**config.mk**
```make
export PLATFORM = asap7
export DESIGN_NAME = pipe_ctrl
export DESIGN_NICKNAME = d
export VERILOG_FILES = /design/src/rtl/pipe_ctrl.sv
export SDC_FILE = /design/constraint.sdc
export NUM_CORES = 1
export LEC_CHECK = 0
export BUFFER_PORTS_ARGS = -buffer_cell BUFx4_ASAP7_75t_R
export CORE_AREA = 1 1 5.1 5.3
export CORNER = BC
export DETAILED_ROUTE_END_ITERATION = 6
export DIE_AREA = 0 0 6.1 6.3
export GPL_TIMING_DRIVEN = 0
export SYNTH_ARGS = -nofsm -noshare
export SYNTH_HDL_FRONTEND = slang
export SYNTH_SLANG_ARGS = --single-unit
```
**constraint.sdc**
```tcl
# times in ps, capacitances in fF
create_clock -name clk -period 145 [get_ports clk]
set_input_delay 43.5 -clock clk [delete_from_list [all_inputs] [get_ports clk]]
set_output_delay 43.5 -clock clk [all_outputs]
set_load 10 [all_outputs]
```
**src/rtl/pipe_ctrl.sv**
```systemverilog
// Pipeline stall controller: per-stage hold vector plus sequencing for multi-cycle DIV and MADD ops in EX.
// Optional divide watchdog enabled by defining PIPE_CTRL_DIV_WATCHDOG_EN.
module pipe_ctrl (
    input  logic       clk,
    input  logic       rst,
    input  logic       stallreq_from_if,
    input  logic       stallreq_from_id,
    input  logic       ex_div_req,
    input  logic       ex_madd_req,
    input  logic       div_ready_i,
    input  logic       stallreq_from_mem,
    output logic [5:0] stall,
    output logic       div_start_o,
    output logic       div_done_o,
    output logic       madd_second_o,
    output logic       div_timeout_o
);

    typedef enum logic [1:0] {
        IDLE,
        DIV_RUN,
        DIV_DONE,
        MADD_2
    } state_t;

    state_t state;
    state_t state_n;
    logic   div_start_n;
    logic   ex_busy;
    logic   wd_expired;

`ifdef PIPE_CTRL_DIV_WATCHDOG_EN
    logic [5:0] wd_cnt;

    // Expiry is taken on the edge that brings the count of DIV_RUN cycles to 63.
    assign wd_expired = (wd_cnt == 6'd62);

    always_ff @(posedge clk or posedge rst) begin
        if (rst) begin
            wd_cnt        <= 6'd0;
            div_timeout_o <= 1'b0;
        end else begin
            if (state == IDLE && state_n == DIV_RUN) begin
                wd_cnt <= 6'd0;
            end else if (state == DIV_RUN) begin
                wd_cnt <= wd_cnt + 6'd1;
            end
            div_timeout_o <= (state == DIV_RUN) && !div_ready_i && wd_expired;
        end
    end
`else
    assign wd_expired    = 1'b0;
    assign div_timeout_o = 1'b0;
`endif

    // NOTE: sequential state uses non-blocking assignments so every flop samples pre-edge values.
    always_ff @(posedge clk or posedge rst) begin
        if (rst) begin
            state       <= IDLE;
            div_start_o <= 1'b0;
        end else begin
            state       <= state_n;
            div_start_o <= div_start_n;
        end
    end

    // NOTE: every combinational output gets a default first so no path can infer a latch.
    always_comb begin
        state_n     = state;
        div_start_n = 1'b0;
        case (state)
            IDLE: begin
                if (ex_div_req && !stallreq_from_mem) begin
                    state_n     = DIV_RUN;
                    div_start_n = 1'b1;
                end else if (ex_madd_req && !ex_div_req && !stallreq_from_mem) begin
                    state_n = MADD_2;
                end
            end
            DIV_RUN: begin
                if (div_ready_i) begin
                    state_n = DIV_DONE;
                end else if (wd_expired) begin
                    state_n = IDLE;
                end
            end
            DIV_DONE, MADD_2: begin
                if (!stallreq_from_mem) begin
                    state_n = IDLE;
                end
            end
            default: state_n = IDLE;
        endcase
    end

    assign ex_busy = ((state == IDLE) && (ex_div_req || ex_madd_req)) || (state == DIV_RUN);

    // Highest stalled stage wins; reset masks everything so the pipeline sees no hold.
    always_comb begin
        stall = 6'b000000;
        if (rst) begin
            stall = 6'b000000;
        end else if (stallreq_from_mem) begin
            stall = 6'b011111;
        end else if (ex_busy) begin
            stall = 6'b001111;
        end else if (stallreq_from_id) begin
            stall = 6'b000111;
        end else if (stallreq_from_if) begin
            stall = 6'b000011;
        end
    end

    assign div_done_o    = (state == DIV_DONE);
    assign madd_second_o = (state == MADD_2);

endmodule

```
==> impl_metrics.csv, run 1 <==
group,metric,value,unit
route,wire_per_inst,0.9140,um
floorplanning,start_util,23.47,%
finish,final_nets,72,
yosys,synthTopCellsByArea,"DFFASRHQNx1 (30%), OA21x2 (13%), BUFx6f (7.6%)",
worst_setup_path,cp.arrival,151,ps
worst_setup_path,worstReg2RegEnd,"state[1]$_DFFE_PP0P_",
finish,fillCellCount,84,
route,drc,0,
global_routing,grt_pass1_vias,373,
timing,timing.fmax,5.150,GHz
route,drtPass1Iterations,2,
timing,hold_viol,0,
worst_setup_path,r2r_setup_slack,-23,ps
floorplanning,io_pins,18,
status,status,"finished, violations left",
floorplanning,die_area,38.43,um^2
timing,tightestPinTransition,21.64,ps
power_and_ir_drop,combPwrFrac,77.3,%
power_and_ir_drop,ir_drop,11.39,mV
clocking,worstSkewPairLatency,25,ps
yosys,netlist_area,3.849,um^2
route,antenna_left,0,
yosys,synth-seq-area-share,29.55,%
worst_hold_path,min_path_type,"input port to asynchronous set/reset pin",
global_routing,overflow,0,
worst_setup_path,timing_worst_setup_path_type,"flop to output port",
global_routing,gr-usage-all-layers,3.270,%
power_and_ir_drop,intPower,278.5,uW
timing,min_period,194.2,ps
yosys,netlist.area_leader.share,29.55,%
clocking,htreeDepth,1,
power_and_ir_drop,clockPowerShare,11.2,%
yosys,synth_warnings,1,
power_and_ir_drop,p_switching,185.4,uW
yosys,avgSynthCellArea,0.1132,um^2
power_and_ir_drop,swShare,39.97,%
finish,drive_gt1_share,74.60,%
finish,area_growth,112.9,%
timing,slew_viol_final,0,
route,totalWireLength,85,um
route,vias,369,
route,via_per_inst,3.968,
clocking,ctsHoldBuffers,0,
place,dp_hpwl,66.80,um
worst_setup_path,r2r-start,"state[0]$_DFFE_PP0P_",
global_routing,grt_start_max_net_pins,8,
timing,clock_skew,0.8610,ps
power_and_ir_drop,powerDensity,56620,mW/mm^2
status,failed_checks,"negative setup slack",
yosys,synth_area_leader_cell,"DFFASRHQNx1",
flow_run,cap_violations,0,
finish,antennaDiodeCount,0,
timing,fin_tns_setup,-291.2,ps
clocking,clockRootBuffer,"BUFx2",
power_and_ir_drop,leakagePower,5.068,nW
timing,fin_crit_sh,133.9,%
yosys,syn_inst,34,
worst_setup_path,path_max_fanout,3,
yosys,yosys_register_bits,3,
place,place_congestion,0.4640,
timing,rsz0062_at_grt,"yes",
finish,multiInputGateArea,1.895,um^2
floorplanning,fp.dieH,6.300,um
worst_setup_path,required,102,ps
clocking,max-clock-path-buffers,2,
clocking,cts.sinks,3,
route,dr.first_iter.drc_count,9,
floorplanning,rows,15,
finish,seqCellArea,1.137,um^2
timing,relSlewSlack,93.24,%
power_and_ir_drop,pwr-share-seq,11.5,%
clocking,clk_pin_slew,7,ps
place,dp_slack,-51.96,ps
worst_setup_path,endpoint_kind,"output port",
place,io_buffer_count,15,
floorplanning,coreArea,16.40,um^2
clocking,cts_tree,"built",
clocking,cts_buffers,3,
timing,fin_ws,-49.18,ps
floorplanning,die_w,6.100,um
global_routing,grt_pass1_wl,155,um
worst_setup_path,r2r_cells,8,
yosys,netlist-cell-type-count,19,
timing,setup_viol,9,
worst_setup_path,startpoint_type,"flop",
placed cells by master, fill, tap and decap left out, types with 2 or more instances in the layout:
master and instances:
TIELOx1 2, OR2x2 2, BUFx3 3, BUFx4f 2
BUFx4 9, BUFx2 6, BUFx12f 2, TIEHIx1 3
AO21x1 2, INVx1 2, INVx2 2, BUFx6f 9
DFFASRHQNx1 3, INVx4 2, OA21x2 5
cells by family (layout without fill, tap and decap cells):
group / Yosys count / in the layout / synth area share (%)
AOI/OAI and AO/OA: 9 / 9 / 24.62
DFF: 3 / 3 / 29.55
and+or+nand+nor: 9 / 9 / 21.59
buffers and inverters: 11 / 37 / 21.97
other: 2 / 5 / 2.273
metrics by stage:
stage / std cells / hold slack, ps / util, % / power, mW / cell area [um^2]
6_report: 93 / 34.65 / 49.96 / 0.4639 / 8.194
5_1_grt: 93 / 34.45 / 49.96 / 0.4781 / 8.194
4_1_cts: 92 / 34.27 / 48.53 / 0.4417 / 7.961
3_5_place_dp: 82 / 57.71 / 39.38 / 0.2991 / 6.459
3_3_place_gp: 82 / 57.02 / 39.38 / 0.2989 / 6.459
2_1_floorplan: 37 / 41.18 / - / 0.2504 / 4.053
Yosys cell counts:
cell         number
OR3x1             1
OA21x2            5
INVx1             3
OA22x2            1
OAI21x1           1
AND4x2            1
DFFASRHQNx1       3
AO21x1            2
TIELOx1           1
BUFx6f            2
BUFx2             3
INVx2             2
INVx4             1
AND3x1            1
OR2x2             2
TIEHIx1           1
AND2x2            2
NOR2x1            1
AND4x1            1
worst max-delay path by stage:
stage	startpoint	to	slack [ps]	depth (start not counted)
6_report	state[0]$_DFFE_PP0P_	stall[1]	-49	6
5_1_grt	state[0]$_DFFE_PP0P_	stall[1]	-54	6
4_1_cts	state[0]$_DFFE_PP0P_	stall[1]	-50	6
3_5_place_dp	ex_div_req	stall[1]	-52	6
3_3_place_gp	ex_div_req	stall[1]	-52	6
2_1_floorplan	state[0]$_DFFE_PP0P_	stall[1]	-31	5
power by group through the flow:
stage / Combinational [mW] / Clock [mW] / Sequential [mW]
global placement: 0.245 / 0 / 0.0537
finish: 0.359 / 0.0518 / 0.0534
global route: 0.369 / 0.0545 / 0.0544
CTS: 0.335 / 0.0526 / 0.0536
detailed placement: 0.245 / 0 / 0.0540
floorplan: 0.197 / 0 / 0.0534
layout make-up:
type	count	area share, %
clock buffer	4	3.559
inverter	6	4.626
tap	30	10.68
tie	5	2.669
buffer	5	7.117
sequential	3	13.88
timing repair buffer	22	34.34
multi-input combinational	18	23.13
flip-flops by register name (all words and copies together), names as in the netlist:
register     count
div_start_o      1
state            2
worst max-delay path, cell delays in order, from the launching register on:
cell	delay (ps)
DFFASRHQNx1	41
BUFx6f	15
INVx4	4
OA21x2	18
OA21x2	19
BUFx6f	13
BUFx12f	13
routing by layer:
| metal | vias to the layer above | GRT usage (%) | routed length [um] |
|---|---|---|---|
| M7 | - | 0 | 0 |
| M6 | 0 | 0 | 0 |
| M5 | 0 | 1.959 | 4 |
| M4 | 8 | 2.408 | 13 |
| M3 | 23 | 5.370 | 37 |
| M2 | 181 | 6.653 | 30 |
| M1 | 157 | - | - |
timing repair:
action                                 in CTS  in global routing
gates resized for setup                    23                  4
setup buffers                               6                  2
endpoints found under the hold margin       0                  0
pin swaps                                   3                  0
setup endpoints to repair                   7                  9
No activity file was read; power rests on OpenSTA's default activity.
==> run 2, diff against run 1 <==
CTS_BUF_LIST = BUFx4_ASAP7_75t_R BUFx8_ASAP7_75t_R   (was unset)
==> impl_metrics.csv, run 2 (same netlist as run 1, synthesis figures left out) <==
group,metric,value,unit
timing,relSlewSlack,93.24,%
place,io_buffer_count,15,
floorplanning,rows,15,
worst_setup_path,crit_start,"state[0]$_DFFE_PP0P_",
finish,drive_gt1_share,74.60,%
worst_setup_path,endpoint_kind,"output port",
worst_setup_path,r2r_setup_slack,-24,ps
timing,clock_skew,0.6059,ps
route,dr.first_iter.drc_count,3,
place,place_congestion,0.4640,
global_routing,overflow,0,
power_and_ir_drop,powerDensity,59360,mW/mm^2
clocking,ctsHoldBuffers,0,
status,status,"finished, violations left",
finish,regMostFlops,"state",
timing,timing.hold.ws,26.88,ps
timing,fin_crit_sh,139.4,%
timing,hold_viol,0,
floorplanning,fp.dieH,6.300,um
floorplanning,die_w,6.100,um
global_routing,grt_pass1_vias,378,
timing,setup_viol,9,
worst_setup_path,worstSetupEndpoint,"stall[1]",
flow_run,cap_violations,0,
place,dp_hpwl,66.80,um
route,routed-wl-m3,41,um
timing,fin_ws,-57.15,ps
floorplanning,start_util,23.47,%
route,drtPass1Iterations,2,
finish,final_nets,72,
worst_setup_path,path_max_fanout,3,
global_routing,grt_start_max_net_pins,8,
power_and_ir_drop,leakagePower,5.226,nW
finish,antennaDiodeCount,0,
route,wire_per_inst,0.9570,um
timing,min_period,202.2,ps
worst_setup_path,required,102,ps
clocking,htreeDepth,1,
clocking,cts_buffers,3,
worst_setup_path,r2r-start,"state[0]$_DFFE_PP0P_",
worst_hold_path,min_path_type,"input port to asynchronous set/reset pin",
timing,rsz0062_at_grt,"yes",
status,failed_checks,"negative setup slack",
global_routing,gr-usage-all-layers,3.347,%
floorplanning,die_area,38.43,um^2
finish,mostFrequentLayoutCells,"BUFx4 (12), BUFx6f (9), OA21x2 (5)",
global_routing,grt_pass1_wl,156,um
finish,area_growth,116.3,%
worst_setup_path,worstReg2RegEnd,"state[1]$_DFFE_PP0P_",
route,totalWireLength,89,um
clocking,clockRootBuffer,"BUFx4",
finish,top_regs,"state x2, div_start_o x1",
finish,final_common_cell,"BUFx4",
clocking,worstSkewPairLatency,33,ps
route,vias,367,
floorplanning,io_pins,18,
floorplanning,coreArea,16.40,um^2
route,wl_m2,30,um
route,drc,0,
clocking,cts.sinks,3,
timing,slew_viol_final,0,
timing,timing.fmax,4.947,GHz
route,dr_wl_m4,13,um
clocking,clk_pin_slew,7,ps
route,antenna_left,0,
clocking,max-clock-path-buffers,2,
worst_setup_path,startpoint_type,"flop",
route,highest_layer,"M5",
route,via_per_inst,3.946,
clocking,cts_tree,"built",
power_and_ir_drop,ir_drop,11.40,mV
finish,fin_area,8.325,um^2
worst_setup_path,r2r_cells,8,
finish,fillCellCount,93,
worst_setup_path,timing_worst_setup_path_type,"flop to output port",
finish,largest_register_ff_count,2,
place,placed_cell_area,6.459,um^2
timing,tightestPinTransition,21.62,ps
worst_setup_path,cp.arrival,159,ps
==> run 2: area by class of cell <==
| type | instances | area, um^2 | area share, % |
|---|---|---|---|
| timing repair buffer | 22 | 2.829 | 33.98 |
| buffer | 5 | 0.5832 | 7.005 |
| inverter | 6 | 0.3791 | 4.553 |
| clock buffer | 4 | 0.4082 | 4.904 |
| tie | 5 | 0.2187 | 2.627 |
| sequential | 3 | 1.137 | 13.66 |
| tap | 30 | 0.8748 | 10.51 |
| multi-input combinational | 18 | 1.895 | 22.77 |
==> run 2: routing by layer <==
layer | up-vias | global-route usage [%]
M1 | 157 | -
M2 | 180 | 6.448
M3 | 24 | 5.858
M4 | 6 | 2.408
M5 | 0 | 1.959
M6 | 0 | 0
M7 | - | 0
==> run 2: critical path, stage by stage, from the launching register on <==
cell and delay [ps]:
DFFASRHQNx1 41, BUFx6f 15, INVx4 4, OA21x2 18, OA21x2 19, BUFx6f 13, BUFx12f 13
==> run 2: power breakdown <==
group	total, mW	internal [mW]	switching, mW
clock	0.0811	0.0650	0.0161
combinational	0.360	0.195	0.164
sequential	0.0533	0.0471	0.00626
total	0.494	0.308	0.187
==> run 2: through the flow <==
| step | setup WS [ps] | util [%] | cells | total power [mW] | setup TNS [ps] |
|---|---|---|---|---|---|
| global route | -61.29 | 50.76 | 93 | 0.5081 | -375.5 |
| finish | -57.15 | 50.76 | 93 | 0.4942 | -343.9 |
| CTS | -57.27 | 49.33 | 92 | 0.4712 | -306.3 |
| detailed placement | -51.96 | 39.38 | 82 | 0.2991 | -191.3 |
| floorplan | -31.45 | - | 37 | 0.2504 | -54.09 |
| global placement | -51.72 | 39.38 | 82 | 0.2989 | -190.6 |
==> run 2: how the worst min path moves through the flow <==
| stage | end | slack (ps) | cells after the start |
|---|---|---|---|
| after floorplan | div_start_o$_DFF_PP0_ | 41 | 1 |
| after global routing | state[0]$_DFFE_PP0P_ | 27 | 3 |
| after CTS | state[0]$_DFFE_PP0P_ | 27 | 3 |
| final | state[0]$_DFFE_PP0P_ | 27 | 3 |
| after detailed placement | div_start_o$_DFF_PP0_ | 58 | 2 |
| after global placement | div_start_o$_DFF_PP0_ | 57 | 2 |
==> run 2: repair_timing <==
action | 4_1_cts | 5_1_grt
setup buffers | 6 | 2
gates resized for setup | 24 | 4
pin swaps | 3 | 1
setup endpoints to repair | 8 | 9
==> run 3, diff against run 2 <==
RECOVER_POWER = 50   (was unset)
SLEW_MARGIN = 10   (was unset)
==> impl_metrics.csv, run 3 (same netlist as run 1, synthesis figures left out) <==
group,metric,value,unit
status,status,"finished, violations left",
status,failed_checks,"negative setup slack",
finish,mostFrequentLayoutCells,"BUFx4 (12), BUFx6f (9), OA21x2 (5)",
floorplanning,coreArea,16.40,um^2
worst_setup_path,crit_chain,"BUFx6f -> INVx4 -> OA21x2 -> OA21x2 -> BUFx6f -> BUFx12f",
floorplanning,die_w,6.100,um
clocking,clockRootBuffer,"BUFx4",
finish,top_regs,"state x2, div_start_o x1",
power_and_ir_drop,combPwrFrac,72.8,%
power_and_ir_drop,p_switching,186.6,uW
timing,rsz0062_at_grt,"yes",
place,dp.cells,82,
timing,min_period,202.2,ps
finish,final_nets,72,
place,dp_hpwl,66.80,um
floorplanning,fp.dieH,6.300,um
timing,setup_viol,9,
finish,area_growth,115.9,%
finish,drive_gt1_share,74.60,%
worst_setup_path,r2r_cells,8,
floorplanning,start_util,23.47,%
floorplanning,die_area,38.43,um^2
worst_setup_path,endpoint_kind,"output port",
finish,seqCellArea,1.137,um^2
route,totalWireLength,89,um
route,drtPass1Iterations,2,
worst_setup_path,path_max_fanout,3,
finish,antennaDiodeCount,0,
route,antenna_left,0,
timing,clock_skew,0.6059,ps
finish,layout.cells.non_filler,93,
clocking,htreeDepth,1,
route,vias,367,
global_routing,gr-usage-all-layers,3.347,%
clocking,clk_pin_slew,7,ps
timing,hold_viol,0,
floorplanning,io_pins,18,
place,io_buffer_count,15,
clocking,cts_tree,"built",
finish,multiInputGateArea,1.895,um^2
worst_setup_path,timing_worst_setup_path_type,"flop to output port",
power_and_ir_drop,pwr-share-seq,10.8,%
finish,fin_area,8.311,um^2
power_and_ir_drop,leakagePower,5.204,nW
global_routing,grt_pass1_vias,378,
clocking,max-clock-path-buffers,2,
flow_run,cap_violations,0,
power_and_ir_drop,ir_drop,11.40,mV
route,drc,0,
route,wire_per_inst,0.9570,um
clocking,cts.sinks,3,
place,placed_cell_area,6.459,um^2
clocking,worstSkewPairLatency,33,ps
global_routing,overflow,0,
floorplanning,rows,15,
place,place_congestion,0.4640,
power_and_ir_drop,intPower,307.4,uW
finish,final_common_cell,"BUFx4",
finish,fillCellCount,94,
timing,fin_crit_sh,139.4,%
global_routing,grt_start_max_net_pins,8,
finish,largest_register_ff_count,2,
timing,relSlewSlack,93.24,%
route,dr.first_iter.drc_count,3,
worst_setup_path,slowest_stage,"DFFASRHQNx1",
power_and_ir_drop,powerDensity,59430,mW/mm^2
worst_setup_path,required,102,ps
timing,timing.hold.ws,28.25,ps
worst_setup_path,startpoint_type,"flop",
worst_setup_path,cp.arrival,159,ps
power_and_ir_drop,clockPowerShare,16.4,%
global_routing,grt_pass1_wl,156,um
finish,regMostFlops,"state",
worst_hold_path,min_path_type,"input port to asynchronous set/reset pin",
clocking,cts_buffers,3,
route,via_per_inst,3.946,
worst_setup_path,cpPeakStageDelay,41,ps
power_and_ir_drop,p_total,493.9,uW
timing,tightestPinTransition,21.62,ps
timing,slew_viol_final,0,
power_and_ir_drop,swShare,37.77,%
finish,fin_util,50.67,%
timing,timing.fmax,4.947,GHz
timing,fin_ws,-57.15,ps
run 3: changes by cell type in the layout (fill, tap and decap cells not counted):
cell   delta
BUFx2     +1
BUFx3     -1
run 3: layer usage:
| layer | share of wire (%) | vias up | wire length [um] | track usage, % |
|---|---|---|---|---|
| M7 | 0 | - | 0 | 0 |
| M6 | 0 | 0 | 0 | 0 |
| M5 | 4.5 | 0 | 4 | 1.959 |
| M4 | 15 | 6 | 13 | 2.408 |
| M3 | 46 | 24 | 41 | 5.858 |
| M2 | 34 | 180 | 30 | 6.448 |
| M1 | - | 157 | - | - |
run 3: final timing paths:
check                                     startpoint               endpoint  slack [ps]
worst min register to register  state[1]$_DFFE_PP0P_  div_start_o$_DFF_PP0_          59
max in group asynchronous                        rst  div_start_o$_DFF_PP0_         105
worst max-delay path            state[0]$_DFFE_PP0P_               stall[1]         -57
min in group clk                          ex_div_req  div_start_o$_DFF_PP0_          30
worst max register to register  state[0]$_DFFE_PP0P_   state[1]$_DFFE_PP0P_         -24
worst min-delay path                             rst   state[0]$_DFFE_PP0P_          28
run 3: metrics by stage:
step / setup slack, ps / setup TNS [ps]
2_1_floorplan: -31.45 / -54.09
3_3_place_gp: -51.72 / -190.6
3_5_place_dp: -51.96 / -191.3
4_1_cts: -57.27 / -306.3
5_1_grt: -61.29 / -375.5
6_report: -57.15 / -343.9
run 3: power groups by stage:
stage               Combinational, mW  Clock [mW]  Sequential [mW]
floorplan                       0.197           0           0.0534
global route                    0.370      0.0837           0.0543
CTS                             0.336      0.0817           0.0536
global placement                0.245           0           0.0537
finish                          0.360      0.0811           0.0533
detailed placement              0.245           0           0.0540
run 3: final cells by class:
| type | count | share of cell area, % |
|---|---|---|
| buffer | 5 | 7.018 |
| multi-input combinational | 18 | 22.81 |
| clock buffer | 4 | 4.912 |
| inverter | 6 | 4.561 |
| timing repair buffer | 22 | 33.86 |
| tap | 30 | 10.53 |
| sequential | 3 | 13.68 |
| tie | 5 | 2.632 |
run 3: what timing repair did:
action / CTS / global route
resized for setup: 24 / 4
endpoints found under the setup margin: 8 / 9
setup buffers: 6 / 2
hold buffers: 0 / 0
pin swaps: 3 / 1
run 3: critical path, delay by kind of cell, from the launching register on:
kind / cells / cell delay, ps
DFF: 1 / 41
AOI/OAI and AO/OA: 2 / 37
buffers and inverters: 4 / 46
